[config.mk]
export PLATFORM = ihp-sg13g2
export DESIGN_NAME = sdram_write_queue_flat
export DESIGN_NICKNAME = d
export VERILOG_FILES = /design/src/rtl/sdram_write_queue_if.sv /design/src/rtl/sdram_write_queue.sv /design/src/flat_wrapper.sv
export SDC_FILE = /design/constraint.sdc
export NUM_CORES = 1
export LEC_CHECK = 0
export BUFFER_PORTS_ARGS = -buffer_cell sg13g2_buf_4
export CAP_MARGIN = 20
export CELL_PAD_IN_SITES_DETAIL_PLACEMENT = 0
export CELL_PAD_IN_SITES_GLOBAL_PLACEMENT = 1
export CORE_ASPECT_RATIO = 1.2
export CORE_MARGIN = 24
export CORE_UTILIZATION = 41
export DETAILED_ROUTE_END_ITERATION = 8
export PLACE_DENSITY_LB_ADDON = 0.1
export SLEW_MARGIN = 25
export SYNTH_ARGS = -nofsm -noshare
export SYNTH_HDL_FRONTEND = slang
export SYNTH_SLANG_ARGS = --single-unit
[constraint.sdc]
create_clock -name iclk -period 1.5 [get_ports iclk]
set_input_delay 0.075 -clock iclk [delete_from_list [all_inputs] [get_ports iclk]]
set_output_delay 0.075 -clock iclk [all_outputs]
set_load 0.005 [all_outputs]
[src/rtl/sdram_write_queue_if.sv]
// Signal bundle between sdram_write_queue, its cache/CPU client, the SDRAM bus arbiter
// and the burst-write sequencer. The queue uses the slave modport; the client side uses master.
interface sdram_write_queue_if #(
  parameter int DATA_BLOCK_SIZE = 128,
  parameter int DEPTH           = 4,
  parameter int ADDR_WIDTH      = 26
);
  // Upstream valid/ready: a request transfers on every iclk edge where ivalid && oready.
  // ivalid may rise without waiting for oready; iaddr/idata must hold while ivalid waits.
  logic                       ivalid;
  logic                       oready;
  logic [ADDR_WIDTH-1:0]      iaddr;
  logic [DATA_BLOCK_SIZE-1:0] idata;
  logic                       obus_req;
  logic                       igrant;
  logic                       oenb;
  logic                       oreq;
  logic                       ifin;
  logic [12:0]                orow;
  logic [9:0]                 ocolumn;
  logic [1:0]                 obank;
  logic [DATA_BLOCK_SIZE-1:0] odata;
  logic [$clog2(DEPTH):0]     ocount;
  logic                       oerr;
  logic [2:0]                 odbg_state;

  modport slave (
    input  ivalid, iaddr, idata, igrant, ifin,
    output oready, obus_req, oenb, oreq, orow, ocolumn, obank, odata, ocount, oerr, odbg_state
  );

  modport master (
    output ivalid, iaddr, idata, igrant, ifin,
    input  oready, obus_req, oenb, oreq, orow, ocolumn, obank, odata, ocount, oerr, odbg_state
  );
endinterface

[src/rtl/sdram_write_queue.sv]
// Block-write FIFO in front of the SDRAM burst-write sequencer: buffers aligned requests,
// wins the SDRAM bus from the arbiter, starts one burst per entry and pops on completion.
module sdram_write_queue #(
  parameter int DATA_BLOCK_SIZE = 128,
  parameter int DEPTH           = 4,
  parameter int ADDR_WIDTH      = 26
) (
  input  logic              iclk,
  input  logic              ireset,
  sdram_write_queue_if.slave bus
);
  localparam int PW = $clog2(DEPTH);
  localparam int CW = PW + 1;
  localparam logic [CW-1:0] FULL = CW'(DEPTH);

  typedef enum logic [2:0] {
    S_IDLE     = 3'd0,
    S_BUS_WAIT = 3'd1,
    S_ISSUE    = 3'd2,
    S_WAIT_FIN = 3'd3,
    S_RELEASE  = 3'd4
  } state_t;

  // Entries keep the 16-bit word address; byte bit 0 only matters for the alignment check.
  logic [ADDR_WIDTH-2:0]      r_word_mem [DEPTH];
  logic [DATA_BLOCK_SIZE-1:0] r_data_mem [DEPTH];
  logic [PW-1:0]              r_wr_ptr;
  logic [PW-1:0]              r_rd_ptr;
  logic [CW-1:0]              r_count;
  logic                       r_err;

  state_t                     r_state;
  logic                       r_bus_req;
  logic                       r_enb;
  logic                       r_req;
  logic [12:0]                r_row;
  logic [9:0]                 r_col;
  logic [1:0]                 r_bank;
  logic [DATA_BLOCK_SIZE-1:0] r_odata;

  logic                       w_not_full;
  logic                       w_accept;
  logic                       w_aligned;
  logic                       w_push;
  logic                       w_pop;
  logic [ADDR_WIDTH-2:0]      w_head_word;

  assign w_not_full  = (r_count != FULL);
  assign w_accept    = bus.ivalid && w_not_full;
  assign w_aligned   = (bus.iaddr[3:0] == 4'h0);
  assign w_push      = w_accept && w_aligned;
  assign w_pop       = (r_state == S_WAIT_FIN) && bus.ifin;
  assign w_head_word = r_word_mem[r_rd_ptr];

  always_ff @(posedge iclk) begin
    if (w_push) begin
      r_word_mem[r_wr_ptr] <= bus.iaddr[ADDR_WIDTH-1:1];
      r_data_mem[r_wr_ptr] <= bus.idata;
    end
  end

  // Pointers are exactly log2(DEPTH) bits wide, so they wrap modulo DEPTH on their own.
  always_ff @(posedge iclk) begin
    if (ireset) begin
      r_wr_ptr <= '0;
      r_rd_ptr <= '0;
      r_count  <= '0;
      r_err    <= 1'b0;
    end else begin
      if (w_push) r_wr_ptr <= r_wr_ptr + 1'b1;
      if (w_pop)  r_rd_ptr <= r_rd_ptr + 1'b1;
      if (w_accept && !w_aligned) r_err <= 1'b1;
      case ({w_push, w_pop})
        2'b10:   r_count <= r_count + CW'(1);
        2'b01:   r_count <= r_count - CW'(1);
        default: r_count <= r_count;
      endcase
    end
  end

  // Row/bank/column/data are captured only on the IDLE exit and then held for the whole
  // burst, because the sequencer samples row and column in different cycles.
  always_ff @(posedge iclk) begin
    if (ireset) begin
      r_state   <= S_IDLE;
      r_bus_req <= 1'b0;
      r_enb     <= 1'b0;
      r_req     <= 1'b0;
      r_row     <= '0;
      r_col     <= '0;
      r_bank    <= '0;
      r_odata   <= '0;
    end else begin
      r_req <= 1'b0;
      case (r_state)
        S_IDLE: begin
          if (r_count != '0) begin
            r_state   <= S_BUS_WAIT;
            r_bus_req <= 1'b1;
            r_row     <= w_head_word[24:12];
            r_bank    <= w_head_word[11:10];
            r_col     <= w_head_word[9:0];
            r_odata   <= r_data_mem[r_rd_ptr];
          end
        end
        S_BUS_WAIT: begin
          if (bus.igrant) begin
            r_state <= S_ISSUE;
            r_enb   <= 1'b1;
            r_req   <= 1'b1;
          end
        end
        S_ISSUE: r_state <= S_WAIT_FIN;
        S_WAIT_FIN: begin
          if (bus.ifin) begin
            r_state   <= S_RELEASE;
            r_enb     <= 1'b0;
            r_bus_req <= 1'b0;
          end
        end
        S_RELEASE: r_state <= S_IDLE;
        default:   r_state <= S_IDLE;
      endcase
    end
  end

  assign bus.oready     = w_not_full;
  assign bus.obus_req   = r_bus_req;
  assign bus.oenb       = r_enb;
  assign bus.oreq       = r_req;
  assign bus.orow       = r_row;
  assign bus.ocolumn    = r_col;
  assign bus.obank      = r_bank;
  assign bus.odata      = r_odata;
  assign bus.ocount     = r_count;
  assign bus.oerr       = r_err;
  assign bus.odbg_state = r_state;
endmodule
[src/flat_wrapper.sv]
// flat-port wrapper written by rule: the top's interface ports become plain ports
module sdram_write_queue_flat 
#(
  parameter int DATA_BLOCK_SIZE = 128,
  parameter int DEPTH           = 4,
  parameter int ADDR_WIDTH      = 26
)
  (iclk, ireset, bus_ivalid, bus_iaddr, bus_idata, bus_igrant, bus_ifin, bus_oready, bus_obus_req, bus_oenb, bus_oreq, bus_orow, bus_ocolumn, bus_obank, bus_odata, bus_ocount, bus_oerr, bus_odbg_state);
  sdram_write_queue_if #(.DATA_BLOCK_SIZE(DATA_BLOCK_SIZE), .DEPTH(DEPTH), .ADDR_WIDTH(ADDR_WIDTH)) bus_i ();
  input  logic iclk;
  input  logic ireset;
  input wire logic [$bits(bus_i.ivalid)-1:0] bus_ivalid;
  input wire logic [$bits(bus_i.iaddr)-1:0] bus_iaddr;
  input wire logic [$bits(bus_i.idata)-1:0] bus_idata;
  input wire logic [$bits(bus_i.igrant)-1:0] bus_igrant;
  input wire logic [$bits(bus_i.ifin)-1:0] bus_ifin;
  output wire logic [$bits(bus_i.oready)-1:0] bus_oready;
  output wire logic [$bits(bus_i.obus_req)-1:0] bus_obus_req;
  output wire logic [$bits(bus_i.oenb)-1:0] bus_oenb;
  output wire logic [$bits(bus_i.oreq)-1:0] bus_oreq;
  output wire logic [$bits(bus_i.orow)-1:0] bus_orow;
  output wire logic [$bits(bus_i.ocolumn)-1:0] bus_ocolumn;
  output wire logic [$bits(bus_i.obank)-1:0] bus_obank;
  output wire logic [$bits(bus_i.odata)-1:0] bus_odata;
  output wire logic [$bits(bus_i.ocount)-1:0] bus_ocount;
  output wire logic [$bits(bus_i.oerr)-1:0] bus_oerr;
  output wire logic [$bits(bus_i.odbg_state)-1:0] bus_odbg_state;
  assign bus_i.ivalid = bus_ivalid;
  assign bus_i.iaddr = bus_iaddr;
  assign bus_i.idata = bus_idata;
  assign bus_i.igrant = bus_igrant;
  assign bus_i.ifin = bus_ifin;
  assign bus_oready = bus_i.oready;
  assign bus_obus_req = bus_i.obus_req;
  assign bus_oenb = bus_i.oenb;
  assign bus_oreq = bus_i.oreq;
  assign bus_orow = bus_i.orow;
  assign bus_ocolumn = bus_i.ocolumn;
  assign bus_obank = bus_i.obank;
  assign bus_odata = bus_i.odata;
  assign bus_ocount = bus_i.ocount;
  assign bus_oerr = bus_i.oerr;
  assign bus_odbg_state = bus_i.odbg_state;
  sdram_write_queue #(.DATA_BLOCK_SIZE(DATA_BLOCK_SIZE), .DEPTH(DEPTH), .ADDR_WIDTH(ADDR_WIDTH)) u_core (.iclk(iclk), .ireset(ireset), .bus(bus_i));
endmodule
==> out/summary.txt, run 1 <==
Synth Register Bits -> 779
largest net degree at the start of global routing -> 17
DP Cell Count -> 3,471
I/O pins -> 323
post-synth top area share -> 0.608
GR Util Metal3 -> 0.131
Mapped Area -> 0.0628 mm2
Layout Skew -> 11.1 ps
Gate power share -> 0.059
Pleak -> 5000 nW
synth unique cells -> 31
critical path type -> reg2reg
CORE AREA -> 0.151 mm2
share of cells above drive strength 1 -> 0.168
total CTS buffers -> 115
Total Routed Length -> 119,000 um
All-Layer GR Usage -> 0.0800
Critical Path RT -> 1740 ps
crit path launch type -> register
Cell Int Power -> 44.2 mW
pins over their fanout limit -> 1
Clock Latency Late Sink -> 360 ps
Final setup viols -> 0
Tapcells -> 0
# clock sinks -> 779
maxcap violations -> 0
pwr/cell area -> 638 mW/mm2
FP Rows -> 112
Worst VDD drop -> 15.9 mV
vias -> 20.3k
max_slew headroom -> 0.869
DR vias/cell -> 5.42
GR Layer Usage Metal2 -> 0.195
sw frac -> 0.151
dpl cell area -> 0.0732 mm2
sequential power share -> 0.579
PortBufs -> 322
Fmax achieved -> 0.727 GHz
first-pass GRT wire length -> 180,000 um
number of DRC markers in iteration 0 -> 679
Most used DFF post-synth -> dfrbpq_1
area of the multi-input gates -> 0.0211 mm2
CP Max Fanout -> 8
Final Max Slew Viols -> 0
Die W -> 405 um
Slew @ Worst Pin -> 328 ps
dominant cell type by area after synthesis -> dfrbpq_1
sequential area share after synthesis -> 0.608
CTS root buf -> buf_16
failing checks -> max-fanout violations
Critical Path Sink Type -> register
post-route antenna net violation count -> 0
vias in the first global route -> 23.3k
RePlAce Congestion -> 0.527
final core utilization -> 0.540
Synth area leaders -> dfrbpq_1 (61%), mux2_1 (17%), mux4_1 (9.3%)
# diodes -> 0
post-layout min period -> 1380 ps
synthesis-to-finish area growth -> 30.1%
Top Usage Layer GRT -> Metal2
total of warnings raised by yosys -> 1
H-tree Lvls -> 4
total gr overflow -> 0
drt pass-1 iters -> 4
final net count -> 3,901
average wire per standard cell -> 31.8 um
post-CTS setup buffers -> 0
status -> complete, but fails checks
Non-Filler Instances -> 3,755
CTS Buffer Depth -> 3
CTS tree -> built
Clock Power Share -> 0.362
number of fill cells -> 7,709
Fin. Hold Viols -> 0
Final period util -> 0.917
Sw Pwr -> 7.88 mW
Avg Cell Area, Syn -> 28.0 um2
Metal4 global-route usage -> 0
Register Area -> 0.0382 mm2
RSZ-0062 raised after global routing -> no
Finished Cell Area -> 0.0816 mm2
die height -> 477 um
DRC -> 0
Die ar. -> 0.193 mm2
Post-DP HPWL -> 92,500 um
min-delay worst type -> in2reg
Data arrival, critical path -> 1620 ps
cell with the most instances after synthesis -> dfrbpq_1
initial antenna violation count -> 2
Synth Instances -> 2,242
Clk pin slew, worst setup/hold paths -> 20 ps
Post-synth top cells -> dfrbpq_1 (779), mux2_1 (600), nand2_1 (315), a21oi_1 (158), mux4_1 (153)
Starting Density -> 0.415
-- metal layers --
| metal | wire length [um] | vias up |
|---|---|---|
| Metal3 | 53800 | 58 |
| Metal2 | 65400 | 9210 |
| Metal1 | - | 11100 |
| Metal5 | 65 | - |
| Metal4 | 214 | 5 |
-- through the flow --
stage          total power, mW  setup slack [ps]  setup TNS [ps]  hold slack (ps)
3_5_place_dp              33.2              -261           -5570              265
6_report                  52.1               124               0              137
3_3_place_gp              33.1             -68.7           -3090              264
2_1_floorplan             32.1               274               0              176
5_1_grt                   53.4              5.10               0             77.5
4_1_cts                   52.4              26.0               0             49.4
-- cell type report --
class | instances | area share
inverter | 2 | 0.000133
tie | 779 | 0.0693
timing repair buffer | 776 | 0.133
clock buffer | 130 | 0.0722
multi-input combinational | 1289 | 0.258
sequential | 779 | 0.467
-- worst max-delay path, stage by stage (launching register included) --
cell,delay (ps)
dfrbpq_1,200
nor2_2,70
nand2_2,70
and2_2,130
nand3_1,190
buf_8,160
buf_16,90
buf_16,70
buf_2,110
mux2_1,150
-- sequential cells by signal, summed over array words and instances, names as in the netlist --
name and count:
u_core.bus.oerr 1, u_core.bus.obus_req 1, u_core.bus.odbg_state 3, u_core.r_wr_ptr 2, u_core.bus.obank 2, u_core.bus.ocount 3
u_core.r_data_mem 512, u_core.bus.oenb 1, u_core.bus.odata 128, u_core.r_word_mem 100, u_core.r_rd_ptr 2, u_core.bus.oreq 1
u_core.bus.ocolumn 10, u_core.bus.orow 13
-- power groups by stage --
stage	Combinational, mW	Clock (mW)	Sequential, mW
final	3.05	18.9	30.2
after global routing	3.35	19.9	30.2
after CTS	3.08	19.1	30.2
after detailed placement	2.77	0	30.4
after global placement	2.75	0	30.4
after floorplan	1.84	0	30.2
-- placed cells by master (no fill, tap or decap), types with 2 or more instances in the layout --
cell type	synthesis	layout
dfrbpq_1	779	779
nor2b_1	6	6
mux4_1	153	153
nor3_1	3	3
inv_1	2	2
buf_8	20	47
o21ai_1	2	2
buf_2	25	62
and2_1	10	10
or2_1	2	2
nand2b_1	2	2
nand3_1	7	7
buf_4	10	384
a221oi_1	2	2
buf_1	68	125
nand2_1	315	314
nor2_1	14	14
buf_16	48	134
xnor2_1	5	5
dlygate4sd3_1	0	154
nor2_2	2	2
tiehi	1	779
a21oi_1	158	158
mux2_1	600	600
-- worst paths after layout --
check	from	endpoint	slack, ps	cells after the start
min reg2reg	u_core.r_word_mem[0][1]$_DFFE_PP_	u_core.r_word_mem[0][1]$_DFFE_PP_	270	1
min	bus_iaddr[1]	u_core.bus.oerr$_SDFFE_PP0P_	140	6
max reg2reg	u_core.bus.ocount[0]$_SDFFE_PP0P_	u_core.r_word_mem[0][6]$_DFFE_PP_	120	9
max	u_core.bus.ocount[0]$_SDFFE_PP0P_	u_core.r_word_mem[0][6]$_DFFE_PP_	120	9
-- what timing repair did --
| action | 4_1_cts | 5_1_grt |
|---|---|---|
| gates resized for setup | 2 | 3 |
| setup endpoints to repair | 13 | 20 |
| hold endpoints to repair | 609 | 0 |
| hold buffers | 154 | 0 |
-- cell families (layout without fill, tap and decap cells) --
logic type      Yosys count  after routing  share of synthesized area
flops                   779            779                      0.608
mux                     753            753                      0.266
xor+xnor                  6              6                    0.00139
compound gates          164            164                     0.0240
buf+inv                 173            908                     0.0562
simple gates            366            366                     0.0438
other cells               1            779                   0.000116
Power figures use the tool's default switching activity.
==> inputs of run 2 (changes only) <==
--- a/config.mk
+++ b/config.mk
@@ -11,7 +11,7 @@
 export CELL_PAD_IN_SITES_GLOBAL_PLACEMENT = 1
 export CORE_ASPECT_RATIO = 1.2
 export CORE_MARGIN = 24
-export CORE_UTILIZATION = 41
+export CORE_UTILIZATION = 40
 export DETAILED_ROUTE_END_ITERATION = 8
 export PLACE_DENSITY_LB_ADDON = 0.1
 export SLEW_MARGIN = 25
==> run 2 against run 1 <==
Compared with the run above:
- the flow still finishes with violations (max-fanout violations)
- utilization down 1.2 points
- hold slack lost 9.2 ps
- wire length rose by 0.29%
- setup slack got worse by 3.7 ps
- via count decreased by 0.15%
- total power about the same
- clock skew down 2.1 ps
- clock power about the same
- largest cell class unchanged
==> out/summary.txt, run 2 (synthesis results as in run 1) <==
Final setup viols -> 0 (unchanged)
DR vias/cell -> 5.39 (-0.42%)
pwr/cell area -> 634 mW/mm2 (-0.62%)
CORE AREA -> 0.156 mm2 (+3.0%)
first-pass GRT wire length -> 180,000 um (+0.16%)
critical path type -> in2reg
Pleak -> 5260 nW (+5.3%)
pins over their fanout limit -> 1 (unchanged)
post-route antenna net violation count -> 0 (unchanged)
Fmax achieved -> 0.725 GHz (-0.27%)
Tapcells -> 0 (unchanged)
largest net degree at the start of global routing -> 17 (unchanged)
Gate power share -> 0.059 (about the same)
share of cells above drive strength 1 -> 0.173 (+0.00433)
HP Start -> bus_iaddr[1]
FP Rows -> 114 (+1.8%)
number of fill cells -> 8,032 (+4.2%)
Total Power -> 52.1 mW (about the same)
final net count -> 3,911 (+0.26%)
Post-DP HPWL -> 92,100 um (-0.38%)
vias in the first global route -> 23.2k (-0.30%)
Total Routed Length -> 120,000 um (+0.29%)
Largest register FFs -> 512 (unchanged)
Non-Filler Instances -> 3,765 (+0.27%)
sw frac -> 0.152 (+0.000279)
Sw Pwr -> 7.90 mW (+0.24%)
total CTS buffers -> 115 (unchanged)
# clock sinks -> 779 (unchanged)
max_slew headroom -> 0.870 (about the same)
Crit. Startpoint -> bus_ivalid
PortBufs -> 322 (unchanged)
sequential power share -> 0.579 (about the same)
Final period util -> 0.920 (+0.00248)
Clk pin slew, worst setup/hold paths -> 20 ps (about the same)
Data arrival, critical path -> 1610 ps (about the same)
drt pass-1 iters -> 4 (unchanged)
worst path bufs/invs -> 11 (+7)
start of the worst register-to-register path -> u_core.bus.ocount[0]$_SDFFE_PP0P_
maxcap violations -> 0 (unchanged)
Critical Path RT -> 1730 ps (about the same)
status -> complete, but fails checks
crit-path cells -> dlygate4sd3_1, buf_4, and2_1, nand3_1, buf_1, buf_1, buf_1, buf_1, buf_1, buf_1, buf_1, buf_1, buf_1, xnor2_1, nor2_1
RePlAce Congestion -> 0.507 (-3.8%)
crit path launch type -> input pin
CP Max Fanout -> 4 (-4)
synthesis-to-finish area growth -> 31.0%
RSZ-0062 raised after global routing -> no
CTS root buf -> buf_16
Cell Int Power -> 44.2 mW (about the same)
initial antenna violation count -> 0 (-2)
Starting Density -> 0.403 (-0.0122)
post-layout min period -> 1380 ps (+3.72 ps)
most frequent cells in the layout -> dfrbpq_1 (779), tiehi (779), mux2_1 (600)
Final Max Slew Viols -> 0 (unchanged)
CTS tree -> built
Fin. Hold Viols -> 0 (unchanged)
final worst slack -> 121 ps (-3.72 ps)
Critical Path Sink Type -> register
Largest Register -> u_core.r_data_mem
number of DRC markers in iteration 0 -> 648 (-4.6%)
vias -> 20.3k (-0.15%)
average wire per standard cell -> 31.8 um (about the same)
most used cell, CP -> buf_1
pre-CTS WS -> -465 ps (-204 ps)
# diodes -> 0 (unchanged)
Slew @ Worst Pin -> 326 ps (-2.11 ps)
DRC -> 0 (unchanged)
DP Cell Count -> 3,472 (+0.029%)
I/O pins -> 323 (unchanged)
CP max stage delay -> 350 ps (+150 ps)
dpl cell area -> 0.0737 mm2 (+0.64%)
Layout Skew -> 8.95 ps (-2.12 ps)
Finished Cell Area -> 0.0822 mm2 (+0.68%)
H-tree Lvls -> 4 (unchanged)
Clock Latency Late Sink -> 360 ps (about the same)
CTS Buffer Depth -> 3 (unchanged)
All-Layer GR Usage -> 0.0787 (-0.00128)
Die W -> 410 um (+1.1%)
slowest CP cell -> dlygate4sd3_1
CP delay by family, top -> buffers and inverters
die height -> 482 um (+1.1%)
Worst VDD drop -> 11.3 mV (-29%)
Die ar. -> 0.197 mm2 (+2.2%)
min-delay worst type -> in2reg
failing checks -> max-fanout violations
total gr overflow -> 0 (unchanged)
Clock Power Share -> 0.362 (about the same)
-- run 2: changes by cell type in the layout (fill, tap and decap cells not counted), moves of 4 or more --
cell    change
buf_1       -6
buf_16      +4
buf_8      +24
buf_4      -11
-- run 2: worst reg2reg max path: stages, from the launching register on --
cell and delay [ps]:
dfrbpq_1 210, nor2_2 70, nand2_2 60, nand3_1 150, buf_1 110, buf_1 60, buf_1 60, buf_1 60
buf_1 60, buf_1 60, buf_1 60, buf_1 60, buf_1 70, xnor2_1 100, nor2_1 60
-- run 2: stage by stage --
step	TNS (ps)	util	hold WS [ps]
global placement	-4690	0.473	264
CTS	0	0.528	57.3
floorplan	0	-	176
global route	0	0.528	79.2
detailed placement	-23940	0.473	264
finish	0	0.528	128
-- run 2: path summary, 6_finish.rpt --
| check | cells past startpoint | end | slack, ps |
|---|---|---|---|
| worst max-delay path | 15 | u_core.r_wr_ptr[1]$_SDFFE_PP0P_ | 120 |
| worst min-delay path | 6 | u_core.bus.oerr$_SDFFE_PP0P_ | 130 |
| worst max register to register | 14 | u_core.r_wr_ptr[1]$_SDFFE_PP0P_ | 120 |
| worst min register to register | 1 | u_core.r_word_mem[2][0]$_DFFE_PP_ | 270 |
-- run 2: layout make-up --
class | instances | area, um2 | share of cell area
Sequential cell | 779 | 38200 | 0.464
Timing Repair Buffer | 786 | 11400 | 0.139
Tie cell | 779 | 5650 | 0.0688
Multi-Input combinational cell | 1289 | 21100 | 0.256
Clock buffer | 130 | 5900 | 0.0717
Inverter | 2 | 10.9 | 0.000132
-- run 2: power groups by stage --
stage / Combinational, mW / Sequential, mW / Clock (mW)
floorplan: 1.84 / 30.2 / 0
global placement: 2.79 / 30.4 / 0
detailed placement: 2.81 / 30.4 / 0
CTS: 3.11 / 30.2 / 19.1
global route: 3.38 / 30.2 / 19.9
finish: 3.08 / 30.2 / 18.9
-- run 2: repair_timing --
action	CTS	global route
hold buffers	154	0
gates resized for setup	5	2
hold endpoints to repair	607	0
pin swaps	2	1
setup endpoints to repair	44	26
setup buffers	11	0
-- run 2: per-layer routing --
layer | wire [um] | part of all wire | vias up | global-route usage
Metal1 | - | - | 11100 | -
Metal3 | 52600 | 0.44 | 73 | 0.127
Metal5 | 8 | 0.000067 | - | 0
Metal4 | 229 | 0.0019 | 4 | 0
Metal2 | 67000 | 0.56 | 9121 | 0.194
==> inputs of run 3 (changes only) <==
--- a/config.mk
+++ b/config.mk
@@ -6,7 +6,7 @@
 export NUM_CORES = 1
 export LEC_CHECK = 0
 export BUFFER_PORTS_ARGS = -buffer_cell sg13g2_buf_4
-export CAP_MARGIN = 20
+export CAP_MARGIN = 10
 export CELL_PAD_IN_SITES_DETAIL_PLACEMENT = 0
 export CELL_PAD_IN_SITES_GLOBAL_PLACEMENT = 1
 export CORE_ASPECT_RATIO = 1.2
==> constraint.sdc (replaced) <==
create_clock -name iclk -period 1.55 [get_ports iclk]
set_input_delay 0.0775 -clock iclk [delete_from_list [all_inputs] [get_ports iclk]]
set_output_delay 0.0775 -clock iclk [all_outputs]
set_load 0.005 [all_outputs]
==> run 3 against run 2 <==
Compared with the run above:
- the flow still finishes with violations (max-fanout violations)
- clock power is 4% lower
- cell area decreased by 0.94%
- cell count down 0.61%
- total power down 3.3%
- sequential cell count is the same
- critical path type is now reg2reg
==> out/summary.txt, run 3 (synthesis results as in run 1) <==
Fin. Hold Viols -> 0 (unchanged)
critical path type -> reg2reg
total gr overflow -> 0 (unchanged)
pins over their fanout limit -> 1 (unchanged)
number of DRC markers in iteration 0 -> 638 (-1.5%)
die height -> 482 um (unchanged)
CTS root buf -> buf_16
final core utilization -> 0.523 (-0.00496)
start of the worst register-to-register path -> u_core.bus.ocount[0]$_SDFFE_PP0P_
Post-DP HPWL -> 92,700 um (+0.63%)
Die ar. -> 0.197 mm2 (unchanged)
Crit. Startpoint -> u_core.bus.ocount[0]$_SDFFE_PP0P_
share of cells above drive strength 1 -> 0.168 (-0.00428)
# clock sinks -> 779 (unchanged)
HP Start -> ireset
RSZ-0062 raised after global routing -> no
min-delay worst type -> in2reg
failing checks -> max-fanout violations
initial antenna violation count -> 1 (+1)
H-tree Lvls -> 4 (unchanged)
drt pass-1 iters -> 5 (+1)
Layout Skew -> 7.98 ps (-0.976 ps)
total CTS buffers -> 115 (unchanged)
Final period util -> 0.914
PortBufs -> 322 (unchanged)
CTS tree -> built
maxcap violations -> 0 (unchanged)
FP Rows -> 114 (unchanged)
status -> complete, but fails checks
Slew @ Worst Pin -> 325 ps (-1.12 ps)
post-layout min period -> 1420 ps
post-route antenna net violation count -> 0 (unchanged)
pre-CTS WS -> -17.7 ps (+447 ps)
# diodes -> 0 (unchanged)
All-Layer GR Usage -> 0.0785 (-0.000218)
final net count -> 3,888 (-0.59%)
pwr/cell area -> 619 mW/mm2 (-2.3%)
RePlAce Congestion -> 0.506 (-0.12%)
Critical Path RT -> 1780 ps (+50 ps)
crit path launch type -> register
Final Max Slew Viols -> 0 (unchanged)
Starting Density -> 0.403 (unchanged)
final worst slack -> 134 ps (+13.2 ps)
CORE AREA -> 0.156 mm2 (unchanged)
Total Routed Length -> 119,000 um (-0.41%)
number of fill cells -> 8,079 (+0.59%)
CP Max Fanout -> 7 (+3)
vias -> 20.3k (-0.19%)
Tapcells -> 0 (unchanged)
vias in the first global route -> 23.2k (+0.0043%)
DR vias/cell -> 5.42 (+0.43%)
Final setup viols -> 0 (unchanged)
largest net degree at the start of global routing -> 17 (unchanged)
I/O pins -> 323 (unchanged)
synthesis-to-finish area growth -> 29.7%
Largest Register -> u_core.r_data_mem
most frequent cells in the layout -> dfrbpq_1 (779), tiehi (779), mux2_1 (600)
Critical Path Sink Type -> register
first-pass GRT wire length -> 179,000 um (-0.60%)
CTS Buffer Depth -> 3 (unchanged)
Clk pin slew, worst setup/hold paths -> 30 ps (about the same)
Die W -> 410 um (unchanged)
Clock Latency Late Sink -> 350 ps (about the same)
average wire per standard cell -> 31.9 um (+0.20%)
Fmax achieved -> 0.706 GHz
DRC -> 0 (unchanged)
max_slew headroom -> 0.870 (about the same)
post-CTS setup buffers -> 0 (-11)
Pleak -> 5300 nW (+0.70%)
Worst VDD drop -> 12.2 mV (+7.9%)
Data arrival, critical path -> 1650 ps (+40 ps)
Largest register FFs -> 512 (unchanged)
==> run 3: critical path: stages, from the launching register on <==
cell and delay, ps:
dfrbpq_1 190, nor2_2 100, nand2_1 130, and2_2 140, nand3_1 70, buf_4 140, buf_4 130, buf_1 190
mux2_1 200
==> run 3: what timing repair did <==
item,in CTS,in global routing
hold endpoints to repair,606,0
resized for setup,0,0
setup endpoints to repair,0,0
hold buffers,154,0
==> run 3: final cells by class <==
type	count	area (um2)	share of cell area
Inverter	2	10.9	0.000134
Multi-Input combinational cell	1289	21100	0.259
Timing Repair Buffer	763	10600	0.131
Sequential cell	779	38200	0.469
Clock buffer	130	5900	0.0724
Tie cell	779	5650	0.0694
==> run 3: layer usage <==
layer | routed length, um | vias up | GRT usage
Metal5 | 0 | - | 0
Metal4 | 554 | 0 | 0
Metal1 | - | 11100 | -
Metal3 | 53300 | 76 | 0.128
Metal2 | 65400 | 9119 | 0.191
==> run 3: power by group <==
part	internal, mW	switching (mW)	total (mW)
combinational	1.83	1.13	2.97
sequential	28.8	0.401	29.2
clock	12.2	6.09	18.2
==> run 3: path summary, 6_finish.rpt <==
path,to,slack [ps],cells past startpoint
hold reg to reg,u_core.r_word_mem[1][1]$_DFFE_PP_,270,1
setup / recovery,u_core.r_word_mem[1][15]$_DFFE_PP_,130,8
hold / removal,u_core.bus.orow[9]$_SDFFE_PP0P_,90,3
setup reg to reg,u_core.r_word_mem[1][15]$_DFFE_PP_,130,8
==> run 3: metrics by stage <==
stage / instance area, um2 / cells / hold slack [ps] / TNS, ps / power [mW]
floorplan: 68400 / 3020 / 179 / 0 / 31.0
global placement: 73000 / 3458 / 266 / -493 / 32.1
detailed placement: 73000 / 3458 / 266 / -290 / 32.1
CTS: 81400 / 3742 / 17.4 / 0 / 50.7
global route: 81400 / 3742 / 29.6 / 0 / 51.7
finish: 81400 / 3742 / 93.9 / 0 / 50.4
